This run uses the IHP SG13G2 PDK with a modified .lib file. The gates' delay, capacitance and power values were changed, so the results differ from those of the original IHP SG13G2. The other PDK files (.lef, .gds, wire RC) are unchanged.

### src/rtl/demux_4ch_dispatcher.sv
// 1-to-4 word dispatcher: holds one accepted word and offers it on a single channel
// (addressed or round-robin); a stalled consumer causes the word to be dropped after TIMEOUT cycles.
module demux_4ch_lane #(
  parameter int DATA_WIDTH = 2,
  parameter int IDX        = 0
) (
  input  logic                  hold,
  input  logic [1:0]            sel,
  input  logic [DATA_WIDTH-1:0] data,
  output logic                  valid,
  output logic [DATA_WIDTH-1:0] dout
);
  assign valid = hold && (sel == 2'(IDX));
  assign dout  = valid ? data : '0;
endmodule

module demux_4ch_dispatcher #(
  parameter int DATA_WIDTH = 2,
  parameter int TIMEOUT    = 15,
  parameter int CNT_WIDTH  = 8
) (
  input  logic                  clk,
  input  logic                  rst_n,
  input  logic                  in_valid,
  output logic                  in_ready,
  input  logic [DATA_WIDTH-1:0] in_data,
  input  logic [1:0]            in_dest,
  input  logic                  mode,
  output logic [3:0]            out_valid,
  input  logic [3:0]            out_ready,
  output logic [DATA_WIDTH-1:0] out_data0,
  output logic [DATA_WIDTH-1:0] out_data1,
  output logic [DATA_WIDTH-1:0] out_data2,
  output logic [DATA_WIDTH-1:0] out_data3,
  output logic                  busy,
  output logic [1:0]            cur_sel,
  output logic                  drop,
  output logic [CNT_WIDTH-1:0]  tx_count,
  output logic [CNT_WIDTH-1:0]  drop_count
);
  typedef enum logic {IDLE, HOLD} state_t;

  localparam int            WW    = (TIMEOUT < 2) ? 1 : $clog2(TIMEOUT);
  localparam bit            TO_EN = (TIMEOUT != 0);
  localparam logic [WW-1:0] WLAST = TO_EN ? WW'(TIMEOUT - 1) : '0;

  state_t                          state;
  logic [1:0]                      sel;
  logic [1:0]                      rr_ptr;
  logic                            rr_word;
  logic [DATA_WIDTH-1:0]           data_q;
  logic [WW-1:0]                   wait_cnt;
  logic                            hold;
  logic [3:0][DATA_WIDTH-1:0]      ch_data;

  assign hold     = (state == HOLD);
  assign in_ready = (state == IDLE);
  assign busy     = hold;
  assign cur_sel  = hold ? sel : 2'b00;

  // One lane per channel; unselected lanes read as zero like a plain demux.
  for (genvar g = 0; g < 4; g++) begin : g_lane
    demux_4ch_lane #(.DATA_WIDTH(DATA_WIDTH), .IDX(g)) u_lane (
      .hold  (hold),
      .sel   (sel),
      .data  (data_q),
      .valid (out_valid[g]),
      .dout  (ch_data[g])
    );
  end

  assign out_data0 = ch_data[0];
  assign out_data1 = ch_data[1];
  assign out_data2 = ch_data[2];
  assign out_data3 = ch_data[3];

  always_ff @(posedge clk or negedge rst_n) begin
    if (!rst_n) begin
      state      <= IDLE;
      sel        <= '0;
      rr_ptr     <= '0;
      rr_word    <= 1'b0;
      data_q     <= '0;
      wait_cnt   <= '0;
      drop       <= 1'b0;
      tx_count   <= '0;
      drop_count <= '0;
    end else begin
      drop <= 1'b0;
      case (state)
        IDLE: if (in_valid) begin
          data_q   <= in_data;
          sel      <= mode ? rr_ptr : in_dest;
          rr_word  <= mode;
          wait_cnt <= '0;
          state    <= HOLD;
        end
        HOLD: begin
          // Delivery takes priority over a timeout landing on the same edge.
          if (out_ready[sel]) begin
            tx_count <= tx_count + 1'b1;
            if (rr_word) rr_ptr <= rr_ptr + 2'd1;
            state <= IDLE;
          end else if (TO_EN && wait_cnt == WLAST) begin
            drop <= 1'b1;
            if (drop_count != '1) drop_count <= drop_count + 1'b1;
            if (rr_word) rr_ptr <= rr_ptr + 2'd1;
            state <= IDLE;
          end else begin
            wait_cnt <= wait_cnt + 1'b1;
          end
        end
        default: state <= IDLE;
      endcase
    end
  end
endmodule
### config.mk
export PLATFORM = ihp-sg13g2
export DESIGN_NAME = demux_4ch_dispatcher
export DESIGN_NICKNAME = d
export VERILOG_FILES = /design/src/rtl/demux_4ch_dispatcher.sv
export SDC_FILE = /design/constraint.sdc
export NUM_CORES = 1
export LEC_CHECK = 0
export BUFFER_PORTS_ARGS = -buffer_cell sg13g2_buf_1
export CORE_ASPECT_RATIO = 1.2
export CORE_UTILIZATION = 45
export DETAILED_ROUTE_END_ITERATION = 7
export GPL_ROUTABILITY_DRIVEN = 0
export LIB_FILES = /design/modified/sg13g2_stdcell_typ_1p20V_25C.lib
export PLACE_DENSITY = 0.71
export SYNTH_ARGS = -nofsm -noshare
export SYNTH_HDL_FRONTEND = slang
export SYNTH_SLANG_ARGS = --single-unit
### constraint.sdc
create_clock -name clk -period 2.1 [get_ports clk]
set_clock_uncertainty 0.15 [all_clocks]
set_input_delay 0.105 -clock clk [delete_from_list [all_inputs] [get_ports clk]]
set_output_delay 0.105 -clock clk [all_outputs]
set_load 0.02 [all_outputs]
### ihp-sg13g2_excerpts/config.mk
# Excerpt of ihp-sg13g2/config.mk
# A value set with ?= is a default, which the design's own settings replace.
export DONT_USE_CELLS += \
sg13g2_lgcp_1 \
sg13g2_sighold \
sg13g2_slgcp_1 \
sg13g2_dfrbp_2
export IO_PLACER_V ?= Metal2
export IO_PLACER_H ?= Metal3
export MIN_ROUTING_LAYER    ?= Metal2
export MAX_ROUTING_LAYER    ?= Metal5
### ihp-sg13g2_excerpts/tech.lef
# Excerpt of ihp-sg13g2/lef/sg13g2_tech.lef
LAYER Metal2
  TYPE ROUTING ;
  DIRECTION VERTICAL ;
  PITCH 0.48 ;
  WIDTH 0.20 ;
END Metal2
LAYER Metal3
  TYPE ROUTING ;
  DIRECTION HORIZONTAL ;
  PITCH 0.42 ;
  WIDTH 0.20 ;
END Metal3
LAYER Metal4
  TYPE ROUTING ;
  DIRECTION VERTICAL ;
  PITCH 0.48 ;
  WIDTH 0.20 ;
END Metal4
LAYER Metal5
  TYPE ROUTING ;
  DIRECTION HORIZONTAL ;
  PITCH 0.42 ;
  WIDTH 0.20 ;
END Metal5
# Excerpt of ihp-sg13g2/lef/sg13g2_stdcell.lef
SITE CoreSite
  CLASS CORE ;
  SIZE 0.48 BY 3.78 ;
END CoreSite
### ihp-sg13g2_excerpts/setRC.tcl
# Excerpt of ihp-sg13g2/setRC.tcl
# kohm/um and pF/um, for estimates until the routed wires are extracted.
set_layer_rc -layer Metal2 -resistance 2.53519E-03 -capacitance 1.69121E-04
set_layer_rc -layer Metal3 -resistance 1.54329E-03 -capacitance 1.82832E-04
set_layer_rc -layer Metal4 -resistance 6.31424E-04 -capacitance 1.66454E-04
set_layer_rc -layer Metal5 -resistance 6.84051E-04 -capacitance 8.57431E-05
set_wire_rc -signal -resistance 2.07259E-03 -capacitance 1.73072E-04
set_wire_rc -clock -resistance 2.48603E-03 -capacitance 1.44812E-04
### ihp-sg13g2_excerpts/modified/cells.lib
/* modified .lib (not the original values) */
/* Excerpt of the modified library that the flow read. It holds, for a selection of cell families,
   the type with the most instances after synthesis of run 1. It also covers part of the worst setup
   path after synthesis of run 1. Some of that path's arcs have their delay table, with only the
   index points near the path's slews and loads. Where several tables fit an arc's edges, the
   slowest sets its delay; tables that set no delay on this path are left out. Further tables are
   examples, with their first few index points only. Everything else is left out. */
/* /design/modified/sg13g2_stdcell_typ_1p20V_25C.lib (modified) */
library (sg13g2_stdcell_typ_1p20V_25C) {
  delay_model : table_lookup;
  capacitive_load_unit (1,pf);
  leakage_power_unit : "1pW";
  time_unit : "1ns";
  voltage_unit : "1V";
  nom_voltage : 1.2;
  power_lut_template (POWER_7x7ds1) {
    variable_1 : input_transition_time;
    variable_2 : total_output_net_capacitance;
  }
  lu_table_template (TIMING_DELAY_7x7ds1) {
    variable_1 : input_net_transition;
    variable_2 : total_output_net_capacitance;
  }
  power_lut_template (passive_POWER_7x1ds1) {
    variable_1 : input_transition_time;
  }
  cell (sg13g2_a21oi_1) {
    area : 9.072;
    cell_leakage_power : 97.3055;
    pin (Y) {
      direction : "output";
      function : "!((A1*A2)+B1)";
      max_capacitance : 0.3;
      timing () {
        related_pin : "A1";
        timing_sense : negative_unate;
        timing_type : combinational;
        cell_rise (TIMING_DELAY_7x7ds1) {
          index_1 ("0.0186, 0.0966");
          index_2 ("0.001, 0.0234");
          values ( \
            "0.0661434, 0.251971", \
            "0.102433, 0.297738" \
          );
        }
      }
    }
    pin (A1) {
      direction : "input";
      capacitance : 0.00310434;
    }
    pin (A2) {
      direction : "input";
      capacitance : 0.00314097;
    }
    pin (B1) {
      direction : "input";
      capacitance : 0.00296464;
    }
  }
  cell (sg13g2_and2_1) {
    area : 9.072;
    cell_leakage_power : 138.986;
    pin (X) {
      direction : "output";
      function : "(A*B)";
      max_capacitance : 0.3;
      timing () {
        related_pin : "A";
        timing_sense : positive_unate;
        timing_type : combinational;
        cell_rise (TIMING_DELAY_7x7ds1) {
          index_1 ("0.0186, 0.0966");
          index_2 ("0.001, 0.0234, 0.039");
          values ( \
            "0.0769051, 0.156695, 0.207391", \
            "0.114245, 0.195164, 0.245772" \
          );
        }
      }
      internal_power () {
        related_pin : "B";
        rise_power (POWER_7x7ds1) {
          index_1 ("0.0186, 0.0966");
          index_2 ("0.001, 0.0234, 0.039");
          values ( \
            "0.00850252, 0.00894044, 0.008943", \
            "0.00823427, 0.00862629, 0.0087311" \
          );
        }
      }
    }
    pin (A) {
      direction : "input";
      capacitance : 0.00348331;
    }
    pin (B) {
      direction : "input";
      capacitance : 0.00347448;
    }
  }
  cell (sg13g2_buf_1) {
    area : 7.2576;
    cell_leakage_power : 121.349;
    pin (X) {
      direction : "output";
      function : "A";
      max_capacitance : 0.3;
    }
    pin (A) {
      direction : "input";
      capacitance : 0.00264817;
    }
  }
  cell (sg13g2_buf_4) {
    area : 14.5152;
    pin (X) {
      direction : "output";
      function : "A";
      max_capacitance : 1.2;
      timing () {
        related_pin : "A";
        timing_sense : positive_unate;
        timing_type : combinational;
        cell_fall (TIMING_DELAY_7x7ds1) {
          index_1 ("0.0186, 0.0966");
          index_2 ("0.001, 0.0936");
          values ( \
            "0.0911691, 0.184903", \
            "0.145774, 0.24098" \
          );
        }
      }
    }
    pin (A) {
      direction : "input";
      capacitance : 0.00433152;
    }
  }
  cell (sg13g2_dfrbpq_1) {
    area : 48.9888;
    cell_leakage_power : 433.939;
    pin (Q) {
      direction : "output";
      function : "IQ";
      max_capacitance : 0.3;
      timing () {
        related_pin : "CLK";
        timing_sense : non_unate;
        timing_type : rising_edge;
        cell_rise (TIMING_DELAY_7x7ds1) {
          index_1 ("0.0186, 0.0966");
          index_2 ("0.0234, 0.039");
          values ( \
            "0.319041, 0.381416", \
            "0.373971, 0.436513" \
          );
        }
      }
    }
    pin (CLK) {
      direction : "input";
      capacitance : 0.00318513;
      internal_power () {
        rise_power (passive_POWER_7x1ds1) {
          index_1 ("0.0186, 0.0966");
          values ( \
            "0.0169016, 0.0163106" \
          );
        }
      }
    }
    pin (D) {
      direction : "input";
      capacitance : 0.00163256;
    }
    pin (RESET_B) {
      direction : "input";
      capacitance : 0.00584966;
    }
    ff (IQ,IQN) {
      clear : "RESET_B'";
      clocked_on : "CLK";
      next_state : "D";
    }
  }
  cell (sg13g2_inv_1) {
    area : 5.4432;
    cell_leakage_power : 90.7246;
    pin (Y) {
      direction : "output";
      function : "!(A)";
      max_capacitance : 0.3;
      timing () {
        related_pin : "A";
        timing_sense : negative_unate;
        timing_type : combinational;
        cell_rise (TIMING_DELAY_7x7ds1) {
          index_1 ("0.0186, 0.0966");
          index_2 ("0.001, 0.0234, 0.039");
          values ( \
            "0.0252946, 0.104423, 0.157609", \
            "0.0489951, 0.156676, 0.211981" \
          );
        }
      }
    }
    pin (A) {
      direction : "input";
      capacitance : 0.00341227;
    }
  }
  cell (sg13g2_mux2_1) {
    area : 18.144;
    cell_leakage_power : 194.608;
    pin (X) {
      direction : "output";
      function : "(!S*A0)+(S*A1)";
      max_capacitance : 0.3;
    }
    pin (A0) {
      direction : "input";
      capacitance : 0.00425424;
    }
    pin (A1) {
      direction : "input";
      capacitance : 0.00441345;
    }
    pin (S) {
      direction : "input";
      capacitance : 0.00772697;
    }
  }
  cell (sg13g2_mux2_2) {
    area : 19.9584;
    pin (X) {
      direction : "output";
      function : "(!S*A0)+(S*A1)";
      max_capacitance : 0.6;
      timing () {
        related_pin : "S";
        timing_sense : negative_unate;
        timing_type : combinational;
        when : "(A0 * !A1)";
        cell_fall (TIMING_DELAY_7x7ds1) {
          index_1 ("0.0186, 0.0966, 0.174");
          index_2 ("0.001, 0.0468");
          values ( \
            "0.166358, 0.248096", \
            "0.20105, 0.28305", \
            "0.223209, 0.305007" \
          );
        }
      }
    }
    pin (A0) {
      direction : "input";
      capacitance : 0.00424128;
    }
    pin (A1) {
      direction : "input";
      capacitance : 0.00439916;
    }
    pin (S) {
      direction : "input";
      capacitance : 0.00771454;
    }
  }
  cell (sg13g2_mux4_1) {
    area : 38.1024;
    pin (X) {
      direction : "output";
      function : "(A0*(!S0*!S1))+(A1*(S0*!S1))+(A2*(!S0*S1))+(A3*(S0*S1))";
      max_capacitance : 0.3;
      timing () {
        related_pin : "S0";
        timing_sense : negative_unate;
        timing_type : combinational;
        when : "(A2 * !A3 * S1)";
        cell_fall (TIMING_DELAY_7x7ds1) {
          index_1 ("0.174, 0.3294");
          index_2 ("0.0234, 0.039");
          values ( \
            "0.354016, 0.395508", \
            "0.392467, 0.43379" \
          );
        }
      }
    }
    pin (A0) {
      direction : "input";
      capacitance : 0.00425707;
    }
    pin (A1) {
      direction : "input";
      capacitance : 0.0042224;
    }
    pin (A2) {
      direction : "input";
      capacitance : 0.00425501;
    }
    pin (A3) {
      direction : "input";
      capacitance : 0.0043495;
    }
    pin (S0) {
      direction : "input";
      capacitance : 0.0126206;
    }
    pin (S1) {
      direction : "input";
      capacitance : 0.00767762;
    }
  }
  cell (sg13g2_nand2_1) {
    area : 7.2576;
    cell_leakage_power : 59.3093;
    pin (Y) {
      direction : "output";
      function : "!(A*B)";
      max_capacitance : 0.3;
      timing () {
        related_pin : "A";
        timing_sense : negative_unate;
        timing_type : combinational;
        cell_rise (TIMING_DELAY_7x7ds1) {
          index_1 ("0.0186, 0.0966, 0.174");
          index_2 ("0.001, 0.0234, 0.039");
          values ( \
            "0.0381662, 0.145925, 0.218561", \
            "0.0734254, 0.217582, 0.292809", \
            "0.0910212, 0.274357, 0.358569" \
          );
        }
      }
    }
    pin (A) {
      direction : "input";
      capacitance : 0.00331882;
    }
    pin (B) {
      direction : "input";
      capacitance : 0.00342484;
    }
  }
  cell (sg13g2_nor3_1) {
    area : 9.072;
    cell_leakage_power : 146.43;
    pin (Y) {
      direction : "output";
      function : "!(A+B+C)";
      max_capacitance : 0.3;
    }
    pin (A) {
      direction : "input";
      capacitance : 0.00346263;
    }
    pin (B) {
      direction : "input";
      capacitance : 0.0034756;
    }
    pin (C) {
      direction : "input";
      capacitance : 0.00333357;
    }
  }
  cell (sg13g2_nor3_2) {
    area : 16.3296;
    pin (Y) {
      direction : "output";
      function : "!(A+B+C)";
      max_capacitance : 0.6;
      timing () {
        related_pin : "B";
        timing_sense : negative_unate;
        timing_type : combinational;
        cell_rise (TIMING_DELAY_7x7ds1) {
          index_1 ("0.0186, 0.0966");
          index_2 ("0.001, 0.0468");
          values ( \
            "0.0666384, 0.277477", \
            "0.0919209, 0.307443" \
          );
        }
      }
    }
    pin (A) {
      direction : "input";
      capacitance : 0.00662364;
    }
    pin (B) {
      direction : "input";
      capacitance : 0.00661457;
    }
    pin (C) {
      direction : "input";
      capacitance : 0.00640763;
    }
  }
  cell (sg13g2_o21ai_1) {
    area : 9.072;
    cell_leakage_power : 111.443;
    pin (Y) {
      direction : "output";
      function : "!((A1+A2)*B1)";
      max_capacitance : 0.3;
      timing () {
        related_pin : "A1";
        timing_sense : negative_unate;
        timing_type : combinational;
        cell_rise (TIMING_DELAY_7x7ds1) {
          index_1 ("0.0186, 0.0966, 0.174");
          index_2 ("0.001, 0.0234");
          values ( \
            "0.098257, 0.328732", \
            "0.140162, 0.376367", \
            "0.167409, 0.417135" \
          );
        }
      }
    }
    pin (A1) {
      direction : "input";
      capacitance : 0.00525962;
    }
    pin (A2) {
      direction : "input";
      capacitance : 0.00521134;
    }
    pin (B1) {
      direction : "input";
      capacitance : 0.00500702;
    }
  }
  cell (sg13g2_or4_1) {
    area : 14.5152;
    cell_leakage_power : 158.86;
    pin (X) {
      direction : "output";
      function : "(A+B+C+D)";
      max_capacitance : 0.3;
      timing () {
        related_pin : "D";
        timing_sense : positive_unate;
        timing_type : combinational;
        cell_fall (TIMING_DELAY_7x7ds1) {
          index_1 ("0.0186, 0.0966, 0.174");
          index_2 ("0.001, 0.0234");
          values ( \
            "0.160417, 0.25928", \
            "0.189897, 0.289163", \
            "0.217225, 0.316946" \
          );
        }
      }
    }
    pin (A) {
      direction : "input";
      capacitance : 0.00295015;
    }
    pin (B) {
      direction : "input";
      capacitance : 0.00284675;
    }
    pin (C) {
      direction : "input";
      capacitance : 0.0028094;
    }
    pin (D) {
      direction : "input";
      capacitance : 0.00271581;
    }
  }
  cell (sg13g2_xnor2_1) {
    area : 14.5152;
    cell_leakage_power : 276.569;
    pin (Y) {
      direction : "output";
      function : "!(A^B)";
      max_capacitance : 0.3;
      timing () {
        related_pin : "A";
        timing_sense : non_unate;
        timing_type : combinational;
        cell_rise (TIMING_DELAY_7x7ds1) {
          index_1 ("0.0186, 0.0966");
          index_2 ("0.001, 0.0234");
          values ( \
            "0.0620116, 0.212513", \
            "0.0934091, 0.249185" \
          );
        }
      }
      internal_power () {
        related_pin : "B";
        rise_power (POWER_7x7ds1) {
          index_1 ("0.0186, 0.0966, 0.174");
          index_2 ("0.001, 0.0234");
          values ( \
            "0.00859103, 0.00855533", \
            "0.00822687, 0.00839713", \
            "0.00823289, 0.00841218" \
          );
        }
      }
    }
    pin (A) {
      direction : "input";
      capacitance : 0.00562179;
    }
    pin (B) {
      direction : "input";
      capacitance : 0.00508831;
    }
  }
}
Results with the modified .lib:
### Yosys cells after proc, flatten, opt, wreduce, memory -nomap -nowiden

Cells that the tools add are included.

* register bits after elaboration: 29
* output and inout bits: 33
* logic and storage cells: 57
* input bits: 12

* equal/unequal tests: 8
* reduce and logical (&&, ||, !) cells: 11
* $lt $le $gt $ge: 1
* add/sub/neg operators: 4
* mux-type cells: 22
* bitwise gates (word level): 2

Operators by type and width (count)
* 2-bit 2-to-1 mux: 9
* 8-bit by 1-bit adder with 8-bit output, second input constant: 2
* 4-bit 2-to-1 mux: 3
* 8-bit != test, second input constant: 1
* 4-bit case mux with 2 select lines: 1
* 1-bit 2-to-1 mux: 7
* 2-bit != test, second input constant: 3
* 2-bit AND reduction: 3
* 4-bit by 1-bit adder with 4-bit output, second input constant: 1
* 2-bit == test, second input constant: 2
* 4-bit == test, second input constant: 1
* 1-bit logical AND: 4
* 4-bit AND reduction: 1
* 2-bit by 3-bit < comparator with 1-bit output, second input constant: 1
* 3-bit AND reduction: 1
* 2-bit by 1-bit adder with 2-bit output, second input constant: 1
* 1-bit binary-select mux with 2-bit select: 1
* 2-bit by 1-bit == test with 1-bit output, second input constant: 1
* 2-bit zero test: 1
* 1-bit NOT: 2
* 1-bit case mux with 2 select lines: 1
* 2-bit nonzero test: 1

### Longest topological paths before layout

Gate-level depths: netlist of run 1.

* depth after elaboration: 4
* depth in mapped cells: 5
* depth with buffers taken out: 4

### Modules after synthesis

From an unflattened synthesis of run 1, not the netlist that was laid out.

* cell total of the unflattened synthesis: 134
* area, all modules: 2616.4 um^2

Modules (own cells, without submodules)
* demux_4ch_dispatcher: cells each 119, sequential area each 1420.7 um^2, area each 2434.9 um^2, instances 1
* demux_4ch_lane (g_lane[1].u_lane ...): cells each 4, sequential area each 0.0 um^2, area each 47.2 um^2, instances 2
* demux_4ch_lane (g_lane[0].u_lane): cells each 4, sequential area each 0.0 um^2, area each 45.4 um^2, instances 1
* demux_4ch_lane (g_lane[3].u_lane): cells each 3, sequential area each 0.0 um^2, area each 41.7 um^2, instances 1

### Worst setup path before layout of run 1

No wires, ideal clock.

* path kind: register -> register
* start point: register sel[0]
* end point: register drop_count[6]
* arrival time: 1.397 ns
* setup time: 0.180 ns
* required time: 1.770 ns
* setup slack: 0.373 ns
* period minus slack after synthesis: 1.727 ns
* path buffers: 1
* cell stages (with the launch flop): 6
* cell sequence: dfrbpq_1 > mux4_1 > or4_1 > buf_4 > nor3_2 > mux2_2

* word-level cells in the longest chain between the ends: 4

RTL lines
* start: declaration: line 48 `logic [1:0] sel;`
* start signal: assignment: line 93 `sel <= mode ? rr_ptr : in_dest;`
* 1-bit binary-select mux with 2-bit select: line 100 `if (out_ready[sel]) begin`
* 1-bit 2-to-1 mux (not written as such): line 100
* 1-bit NOT (no source line)
* 4-bit AND reduction (no source line)
* end signal: assignment: line 106 `if (drop_count != '1) drop_count <= drop_count + 1'b1;`
* end: declaration: line 39 `output logic [CNT_WIDTH-1:0] drop_count`

No other way between the ends. The select of a mux whose other input is x is not followed.
A chain may end at the register's enable or synchronous reset.

### Worst setup path in the final report of run 1

* start point: register state, in the netlist busy
* end point: output port out_data0[1]

* word-level cells in the longest chain between the ends: 2

RTL lines
* start: declaration: line 47 `state_t state;`
* start signal: assignment: line 79 `state <= IDLE;`
* start signal: assignment: line 96 `state <= HOLD;`
* start signal: assignment: line 103 `state <= IDLE;`
* 1-bit logical AND: line 13 `assign valid = hold && (sel == 2'(IDX));`
* 2-bit 2-to-1 mux: line 14 `assign dout = valid ? data : '0;`
* end: declaration: line 31 `output logic [DATA_WIDTH-1:0] out_data0,`

No other way between the ends.

### Cells and area after synthesis of run 1, for the excerpt's cell types

Cells by type
* dfrbpq_1: count 29, area 1420.7 um^2
* and2_1: count 13, area 117.9 um^2
* nand2_1: count 13, area 94.3 um^2
* xnor2_1: count 11, area 159.7 um^2
* inv_1: count 10, area 54.4 um^2
* a21oi_1: count 7, area 63.5 um^2
* nor3_1: count 7, area 63.5 um^2
* o21ai_1: count 6, area 54.4 um^2
* buf_1: count 5, area 36.3 um^2
* mux2_1: count 3, area 54.4 um^2
* mux4_1: count 1, area 38.1 um^2
* mux2_2: count 1, area 20.0 um^2
* nor3_2: count 1, area 16.3 um^2
* buf_4: count 1, area 14.5 um^2
* or4_1: count 1, area 14.5 um^2
* types not in the excerpt (13): count 32, area 357.4 um^2
* all cells: count 141, area 2580.1 um^2

### Slew, load and delay along the worst setup path after synthesis of run 1

No wires, ideal clock.

* path kind: register -> register
* clock arrival at the launching flip-flop: 0.0000 ns

Arc by arc
* dfrbpq_1: timing arc CLK -> Q, edges rise -> rise, input slew 0.0000 ns, load 0.0288 pF, cell delay 0.3276 ns, output arrival 0.3276 ns
* mux4_1: timing arc S0 -> X, edges rise -> fall, input slew 0.1798 ns, load 0.0302 pF, cell delay 0.3734 ns, output arrival 0.7011 ns
* or4_1: timing arc D -> X, edges fall -> fall, input slew 0.1252 ns, load 0.0042 pF, cell delay 0.2140 ns, output arrival 0.9150 ns
* buf_4: timing arc A -> X, edges fall -> fall, input slew 0.0543 ns, load 0.0341 pF, cell delay 0.1499 ns, output arrival 1.0650 ns
* nor3_2: timing arc B -> Y, edges fall -> rise, input slew 0.0605 ns, load 0.0107 pF, cell delay 0.1255 ns, output arrival 1.1905 ns
* mux2_2: timing arc S -> X, edges rise -> fall, input slew 0.1108 ns, load 0.0016 pF, cell delay 0.2063 ns, output arrival 1.3967 ns

* arrival time: 1.3967 ns
* required time: 1.7701 ns
* setup slack: 0.3734 ns

Results with the modified .lib:
==> results.md, run 1 <==
- Worst reg2reg path depth: 5
- DR WL/cell: 22.4 µm
- Main combinational cell family by area after synthesis: simple AND/OR/NAND/NOR gates
- Tapcells: 0
- Worst rel slew slack: 80.4%
- Htree depth: 3
- Final min period: 1.89 ns
- RR Startpoint: sel[0]
- # DRC: 0
- First-pass GRT wire length: ~7400 µm
- Status: finished clean
- Total CTS buffers: 9
- # setup viols final: 0
- Fillers: 295
- Multiplexer share of the synthesized area: 4.36%
- Simple-Gate Fraction of Synth Area: 20.8%
- DR vias: around 1100
- Reg2reg end: wait_cnt[2]
- Sequential power share: 61.1%
- Max Clock Freq: between 0.5 and 0.6 GHz
- Setup crit end kind: output pin
- Switching part of the total: 22.2%
- Setup slack, reg-to-reg: between 0.2 and 0.3 ns
- # clock sinks: 29
- Core area: approximately 5400 µm²
- Synthesis Warnings: 1
- Synth Cell Area: roughly 2600 µm²
- Vias per cell: ~5.5
- Worst path required time: 1.85 ns
- Slew at the pin closest to its max-slew limit: 0.491 ns
- Num rows: 21
- Avg Inst Size Synth: 18.3 µm²
- Metal3 WL: between 1500 and 2000 µm
- Largest net degree at the start of global routing: 9
- Cells after Synth: 141
- Global route overflow: 0
- Critical Path Fanout Max: 6
- Starting Density: 47.4%
- Hold Crit Class: in2async
- CP Launch Type: register
- Critical path class: reg2out
- DP HPWL: 3750 µm
- Metal4 wire len: 19 µm
- Post-route core utilization: 57.8%
- Die Area: 12300 µm²
- Root buf cell: buf_4
- Max-fanout violation count: 0
- TritonRoute pass-1 iters: 4
- Final WL: roughly 4600 µm
- DRT antenna net count: 0
- Tcrit/Tclk final: 89.9%
- Syn_nets: 153
- Area Growth Syn to Fin: 22.2%
- Die H: 118 µm
- CTS tree: built
- Fin nets: 215
- WL Metal2: approximately 2700 µm
- P_leak: 186 nW
- Fin. Hold Viols: 0
- DIE WIDTH: 104 µm
- Max Root-Sink Buffers: 2
- Pwr dens: 821 nW/µm²
- Pre-CTS setup slack: between 0.2 and 0.3 ns
- Buffers on Ports: 44
- Switching power: 0.000575 W
- Initial drt markers: 55
- Synthesis-stage register bit count: 29
- Max cap viols: 0
- Ports: 45
- Worst-path clk slew: 0.06 ns
- Clock Latency Late Sink: 0.34 ns
- Worst Path Arrival: 1.63 ns
- Xor/xnor share of the synthesized area: 10.1%
- Share of post-route cells with drive strength above 1: around 7.4%
- Register area share after synthesis: 55.1%
- Multi-input combinational cell area: 1060 µm²
- RSZ-0062 raised after global routing: false
- Setup TNS: 0 ns
- Compound-gate portion of the synthesized area: 5.56%
- Clock Power Share: 15.3%
- Setup ws final: 0.212 ns
- Maximum vdd ir drop: approximately 8.1 mV
- ANT cells: 0
- Post-CTS setup repair buffer count: 0
- Gate power share: 23.6%
- Max-slew violation count: 0
- GRT Total Usage: roughly 5.6%
- Netlist cell types: 28
- Cell Int Power: 0.00201 W
- Reg area: 1420 µm²
- Vias in the first global route: about 1100
- Initial antenna violation count: 0
==> cell usage in the layout, fill, tap and decap left out, types with 3 or more instances in the layout <==
cell type / instances
nor2_1: 7
dfrbpq_1: 29
o21ai_1: 6
buf_1: 51
buf_4: 9
nor3_1: 6
nand3_1: 4
xnor2_1: 11
xor2_1: 7
inv_1: 13
and2_1: 13
dlygate4sd3_1: 6
a21oi_1: 7
mux2_1: 3
nor2b_1: 3
nand2_1: 13
==> stage by stage <==
stage          cells  instance area (µm²)  hold WS, ns  total power (W)
3_3_place_gp     186                 2900        0.211          0.00218
5_1_grt          204                 3150       0.0232          0.00269
6_report         204                 3150       0.0287          0.00259
2_1_floorplan    141                 2580       0.0947          0.00200
4_1_cts          204                 3140       0.0362          0.00260
3_5_place_dp     186                 2900        0.214          0.00220
==> synthesized netlist by cell type <==
cell type | count | area [µm²]
nor2_1 | 7 | 50.8
or4_1 | 1 | 14.5
nand2_1 | 13 | 94.3
xnor2_1 | 11 | 160
nor3_1 | 7 | 63.5
and2_1 | 13 | 118
nor4_1 | 1 | 10.9
a21oi_1 | 7 | 63.5
o21ai_1 | 6 | 54.4
or3_1 | 1 | 12.7
a21o_1 | 2 | 25.4
buf_1 | 5 | 36.3
mux4_1 | 1 | 38.1
and4_2 | 1 | 16.3
nor4_2 | 1 | 21.8
nand3b_1 | 1 | 12.7
nor3_2 | 1 | 16.3
or2_2 | 1 | 10.9
dfrbpq_1 | 29 | 1420
mux2_2 | 1 | 20.0
buf_4 | 1 | 14.5
inv_1 | 10 | 54.4
nand4_1 | 2 | 21.8
mux2_1 | 3 | 54.4
nor2b_1 | 3 | 27.2
nand3_1 | 4 | 36.3
nand2b_1 | 1 | 9.07
xor2_1 | 7 | 102
==> critical path, cell delays in order (launching register included) <==
cell and delay, ns:
dfrbpq_1 0.32, buf_1 0.23, inv_1 0.16, nor3_1 0.23
and2_1 0.16, buf_1 0.19
==> power groups by stage <==
stage	clock network, W	registers, W	logic [W]
finish	0.000396	0.00158	0.000612
global route	0.000429	0.00160	0.000661
CTS	0.000401	0.00158	0.000617
detailed placement	0	0.00160	0.000603
global placement	0	0.00159	0.000590
floorplan	0	0.00162	0.000374
==> sequential cells by signal (all words and copies together) (netlist names) <==
name        count
drop_count      8
tx_count        8
wait_cnt        4
data_q          2
rr_ptr          2
sel             2
busy            1
drop            1
rr_word         1
==> worst max path at each step <==
stage                       from       endpoint
after floorplan           sel[0]  drop_count[6]
after global routing        busy       in_ready
final                       busy   out_data0[1]
after detailed placement  sel[0]  drop_count[6]
after CTS                   busy   out_data2[0]
after global placement    sel[0]  drop_count[6]
==> layout make-up <==
class / instances / share of cell area, %
clock buffer: 9 / 4.15
timing repair buffer: 57 / 14.9
clock inverter: 3 / 0.518
inverter: 10 / 1.73
sequential: 29 / 45.1
multi-input combinational: 96 / 33.7
==> logic make-up after synthesis <==
| logic type | Yosys count |
|---|---|
| AO/OA/AOI/OAI | 15 |
| AND/OR/NAND/NOR | 58 |
| buffers and inverters | 16 |
| multiplexers | 5 |
| flip-flops | 29 |
| XOR/XNOR | 18 |
==> metal layers <==
layer,global-route usage (%),part of all wire (%)
Metal2,15.8,60
Metal3,7.73,40
Metal4,0,0.42
Metal5,0,0
==> repair_timing <==
action	in CTS	in global routing
hold buffers	6	0
setup endpoints to repair	0	2
endpoints found under the hold margin	7	0
gates resized for setup	0	1
(Power assumes the default switching activity.)
==> run 2, diff against run 1 <==
==> constraint.sdc (replaced) <==
create_clock -name clk -period 2.1 [get_ports clk]
set_clock_uncertainty 0.15 [all_clocks]
set_input_delay 0.21 -clock clk [delete_from_list [all_inputs] [get_ports clk]]
set_output_delay 0.21 -clock clk [all_outputs]
set_load 0.02 [all_outputs]
Results with the modified .lib:
==> results.md, run 2 (synthesis gave the netlist of run 1 again) <==
- Status: finished clean
- Worst Path Arrival: 1.56 ns (-0.07 ns)
- Initial antenna violation count: 0 (unchanged)
- Vias in the first global route: 1148 (+2.2%)
- Post-CTS setup repair buffer count: 0 (unchanged)
- Setup slack, reg-to-reg: 0.24 ns (-0.02 ns)
- # setup viols final: 0 (unchanged)
- Crit path capture: out_data2[0]
- CP cell instances: buf_2 > inv_1 > nor3_1 > and2_1 > buf_1
- P_leak: 189 nW (+1.9%)
- Largest stage delay, worst path: 0.29 ns (-0.03 ns)
- Buffers on Ports: 44 (unchanged)
- Maximum vdd ir drop: 8.55 mV (+5.7%)
- Root buf cell: buf_4
- CTS tree: built
- GRT Total Usage: 5.77% (+0.15 points)
- Pre-CTS setup slack: 0.291 ns (-0.00141 ns)
- DP HPWL: 3570 µm (-4.9%)
- Initial drt markers: 40 (-27%)
- Worst path required time: 1.74 ns (-0.11 ns)
- Layout Cells excl Fill: 200 (-2.0%)
- Critical Path Fanout Max: 8 (+2)
- Worst-path clk slew: 0.06 ns (about the same)
- CP startpoint: busy
- Worst rel slew slack: 80.8% (+0.33 points)
- Switching part of the total: 22.3% (+0.046 points)
- Fillers: 300 (+1.7%)
- # DRC: 0 (unchanged)
- Tapcells: 0 (unchanged)
- DRT antenna net count: 0 (unchanged)
- Fin nets: 211 (-1.9%)
- Sequential power share: 61.2% (about the same)
- Tcrit/Tclk final: 91.4% (+1.5 points)
- Critical path class: reg2out
- Cell Int Power: 0.00201 W (-0.19%)
- Largest net degree at the start of global routing: 9 (unchanged)
- Starting Density: 47.4% (unchanged)
- Clock Latency Late Sink: 0.35 ns (about the same)
- Setup ws final: 0.180 ns (-0.0318 ns)
- Max Root-Sink Buffers: 2 (unchanged)
- Core area: 5450 µm² (unchanged)
- Switching power: 0.000576 W (about the same)
- Die Area: 12300 µm² (unchanged)
- CP Launch Type: register
- Most common cell after layout, fill and taps aside: buf_1
- Max-slew violation count: 0 (unchanged)
- Max Clock Freq: 0.521 GHz (-1.7%)
- Worst reg2reg path depth: 4 (-1)
- Pwr dens: 837 nW/µm² (+1.9%)
- RSZ-0062 raised after global routing: false
- Setup crit end kind: output pin
- Top flop regs: drop_count (8), tx_count (8), wait_cnt (4)
- Hold Crit Class: in2reg
- DIE WIDTH: 104 µm (unchanged)
- Gate power share: 23.4% (-0.2 points)
- Max-fanout violation count: 0 (unchanged)
- Area Growth Syn to Fin: 19.7%
- Final WL: 4630 µm (+1.4%)
- Htree depth: 3 (unchanged)
- Share of post-route cells with drive strength above 1: 8.00% (+0.65 points)
- TritonRoute pass-1 iters: 4 (unchanged)
- Fin. Hold Viols: 0 (unchanged)
- Total CTS buffers: 9 (unchanged)
- Setup TNS: 0 ns (unchanged)
- Total Power: 0.00259 W (-0.13%)
- Most frequent cells in the layout: buf_1 (50), dfrbpq_1 (29), and2_1 (13), inv_1 (13), nand2_1 (13)
- RR Startpoint: sel[0]
- ANT cells: 0 (unchanged)
- Ports: 45 (unchanged)
- Min Hold Slack: 0.0214 ns (-0.00735 ns)
- Critical-path top delay cell: dfrbpq_1
- Clock Power Share: 15.4% (about the same)
- # clock sinks: 29 (unchanged)
- Die H: 118 µm (unchanged)
- First-pass GRT wire length: 7440 µm (+1.1%)
- Placed cell count: 186 (unchanged)
- Num rows: 21 (unchanged)
- Reg2reg end: drop_count[7]
- Slew at the pin closest to its max-slew limit: 0.482 ns (-0.00831 ns)
- Max cap viols: 0 (unchanged)
- Final min period: 1.92 ns (+0.0318 ns)
- Vias per cell: 5.53 (+1.3%)
- Global route overflow: 0 (unchanged)
- DR WL/cell: 23.2 µm (+3.4%)
- DR vias: 1106 (-0.72%)
-- run 2: per-layer routing --
metal   track usage [%]  routed length [µm]  part of all wire [%]
Metal3             8.09                1870                    40
Metal4            0.474                 161                   3.5
Metal2             15.5                2600                    56
Metal5                0                   0                     0
-- run 2: power groups by stage --
stage / logic (W) / clock network (W) / registers, W
after floorplan: 0.000374 / 0 / 0.00162
after global placement: 0.000594 / 0 / 0.00159
after detailed placement: 0.000604 / 0 / 0.00160
after CTS: 0.000611 / 0.000407 / 0.00158
after global routing: 0.000660 / 0.000437 / 0.00160
final: 0.000606 / 0.000398 / 0.00158
-- run 2: worst min-delay path by stage --
stage           startpoint          end  slack, ns  depth (start not counted)
2_1_floorplan        rst_n         busy       0.20                          0
3_3_place_gp   tx_count[7]  tx_count[7]       0.23                          1
3_5_place_dp   tx_count[7]  tx_count[7]       0.24                          1
4_1_cts           in_valid  wait_cnt[0]       0.01                          3
5_1_grt           in_valid  wait_cnt[0]      0.005                          3
6_report          in_valid  wait_cnt[0]       0.02                          3
-- run 2: layout make-up --
cell class / count / area [µm²] / area share [%]
clock inverter: 3 / 16.3 / 0.529
timing repair buffer: 53 / 405 / 13.1
inverter: 10 / 54.4 / 1.76
clock buffer: 9 / 131 / 4.23
multi-input combinational: 96 / 1060 / 34.4
sequential: 29 / 1420 / 46.0
-- run 2: worst max-delay path: cells and delay by family (launching register included) --
kind,cells,cell delay [ns]
buffers and inverters,3,0.53
flip-flops,1,0.29
AND/OR/NAND/NOR,2,0.39
-- run 2: metrics by stage --
| step | instance area [µm²] | util, % |
|---|---|---|
| 2_1_floorplan | 2580 | - |
| 3_3_place_gp | 2900 | 53.2 |
| 3_5_place_dp | 2900 | 53.2 |
| 4_1_cts | 3080 | 56.5 |
| 5_1_grt | 3090 | 56.7 |
| 6_report | 3090 | 56.7 |
-- run 2: what timing repair did --
action	CTS	global route
endpoints found under the hold margin	2	0
gates resized for setup	0	2
hold buffers	2	0
setup endpoints to repair	0	8
==> run 3, diff against run 2 <==
Settings changed: CORE_MARGIN set to 35.
Results with the modified .lib:
==> results.md, run 3 (synthesis gave the netlist of run 1 again) <==
- Status: finished clean
- Placement Cell Area: 2890 µm² (-0.25%)
- Setup crit end kind: output pin
- DRT antenna net count: 0 (unchanged)
- Maximum vdd ir drop: 4.78 mV (-44%)
- WL Metal2: 3110 µm (+20%)
- Min Hold Slack: 0.0210 ns (-0.000388 ns)
- Die Area: 21300 µm² (+73%)
- Initial drt markers: 48 (+20%)
- Hold Crit Class: in2reg
- Buffers on Ports: 44 (unchanged)
- Worst rel slew slack: 81.1% (+0.32 points)
- Vias per cell: 5.60 (+1.3%)
- Slew at the pin closest to its max-slew limit: 0.474 ns (-0.00805 ns)
- CTS tree: built
- # clock sinks: 29 (unchanged)
- Die H: 153 µm (+30%)
- Max Root-Sink Buffers: 2 (unchanged)
- P_leak: 191 nW (+0.86%)
- # setup viols final: 0 (unchanged)
- Ports: 45 (unchanged)
- Total CTS buffers: 9 (unchanged)
- Setup TNS: 0 ns (unchanged)
- DR WL/cell: 27.0 µm (+16%)
- DR vias: 1115 (+0.81%)
- Max Clock Freq: 0.529 GHz (+1.6%)
- Root buf cell: buf_4
- Max-slew violation count: 0 (unchanged)
- RSZ-0062 raised after global routing: false
- Critical Path Fanout Max: 7 (-1)
- Vias in the first global route: 1118 (-2.6%)
- Share of post-route cells with drive strength above 1: 7.54% (-0.46 points)
- Tapcells: 0 (unchanged)
- DIE WIDTH: 139 µm (+34%)
- GRT Total Usage: 3.39% (-2.4 points)
- Area Growth Syn to Fin: 19.1%
- First-pass GRT wire length: 7750 µm (+4.2%)
- Largest net degree at the start of global routing: 9 (unchanged)
- Htree depth: 3 (unchanged)
- Tcrit/Tclk final: 90.0% (-1.4 points)
- Pwr dens: 845 nW/µm² (+0.88%)
- Worst path required time: 1.74 ns (about the same)
- Worst-path clk slew: 0.06 ns (about the same)
- Top flop regs: drop_count (8), tx_count (8), wait_cnt (4)
- Global route overflow: 0 (unchanged)
- Starting Density: 47.4% (unchanged)
- Post-CTS setup repair buffer count: 0 (unchanged)
- Max cap viols: 0 (unchanged)
- DP HPWL: 4310 µm (+21%)
- Worst Path Arrival: 1.53 ns (-0.03 ns)
- Critical path class: reg2out
- Initial antenna violation count: 0 (unchanged)
- Final instance area: 3070 µm² (-0.47%)
- Max-fanout violation count: 0 (unchanged)
- Fin nets: 210 (-0.47%)
- Most common cell after layout, fill and taps aside: buf_1
- Final WL: 5370 µm (+16%)
- Core area: 5450 µm² (unchanged)
- ANT cells: 0 (unchanged)
- Metal3 WL: 2200 µm (+18%)
- # DRC: 0 (unchanged)
- CP Launch Type: register
- Metal4 wire len: 57 µm (-65%)
- Num rows: 21 (unchanged)
- TritonRoute pass-1 iters: 4 (unchanged)
- Most frequent cells in the layout: buf_1 (50), dfrbpq_1 (28), and2_1 (13), inv_1 (13), nand2_1 (13)
- Clock Latency Late Sink: 0.34 ns (about the same)
- Fin. Hold Viols: 0 (unchanged)
- Final min period: 1.89 ns (-0.0300 ns)
==> run 3: final timing paths <==
path,startpoint,endpoint,cells past startpoint,slack [ns]
min,in_valid,wait_cnt[0],3,0.02
min in group asynchronous,rst_n,rr_word,1,0.28
max in group asynchronous,rst_n,drop_count[3],2,0.97
min reg2reg,tx_count[7],tx_count[7],1,0.25
max,busy,out_data1[0],5,0.21
max reg2reg,sel[0],rr_ptr[0],5,0.23
==> run 3: metal layers <==
metal	track usage, %	share of wire [%]	vias up
Metal4	0	1.1	0
Metal1	-	-	602
Metal3	5.29	41	14
Metal5	0	0	-
Metal2	8.62	58	499
==> run 3: through the flow <==
step | total power [W] | std cells | utilization [%] | worst slack (ns)
2_1_floorplan | 0.00200 | 141 | - | 0.373
3_3_place_gp | 0.00220 | 185 | 53.1 | 0.324
3_5_place_dp | 0.00222 | 185 | 53.1 | 0.223
4_1_cts | 0.00262 | 199 | 56.4 | 0.117
5_1_grt | 0.00270 | 199 | 56.4 | 0.0542
6_report | 0.00260 | 199 | 56.4 | 0.210
==> run 3: area by class of cell <==
| type | count | area, µm² |
|---|---|---|
| fill | 296 | 2380 |
| inverter | 10 | 54.4 |
| sequential | 29 | 1420 |
| clock inverter | 3 | 16.3 |
| timing repair buffer | 52 | 396 |
| clock buffer | 9 | 131 |
| multi-input combinational | 96 | 1050 |
==> run 3: where the power goes <==
group	internal [W]	total, W	switching [W]
Sequential	0.00147	0.00159	0.000119
Combinational	0.000279	0.000605	0.000326
Clock	0.000256	0.000400	0.000143
==> run 3: critical path: stages, from the launching register on <==
cell and delay (ns):
dfrbpq_2 0.34, buf_1 0.19, and2_1 0.16, nor2b_1 0.17
and2_1 0.14, buf_1 0.20
==> run 3: timing repair <==
item | CTS | global route
endpoints found under the hold margin | 2 | 0
resized for setup | 0 | 1
hold buffers | 2 | 0
endpoints found under the setup margin | 0 | 2
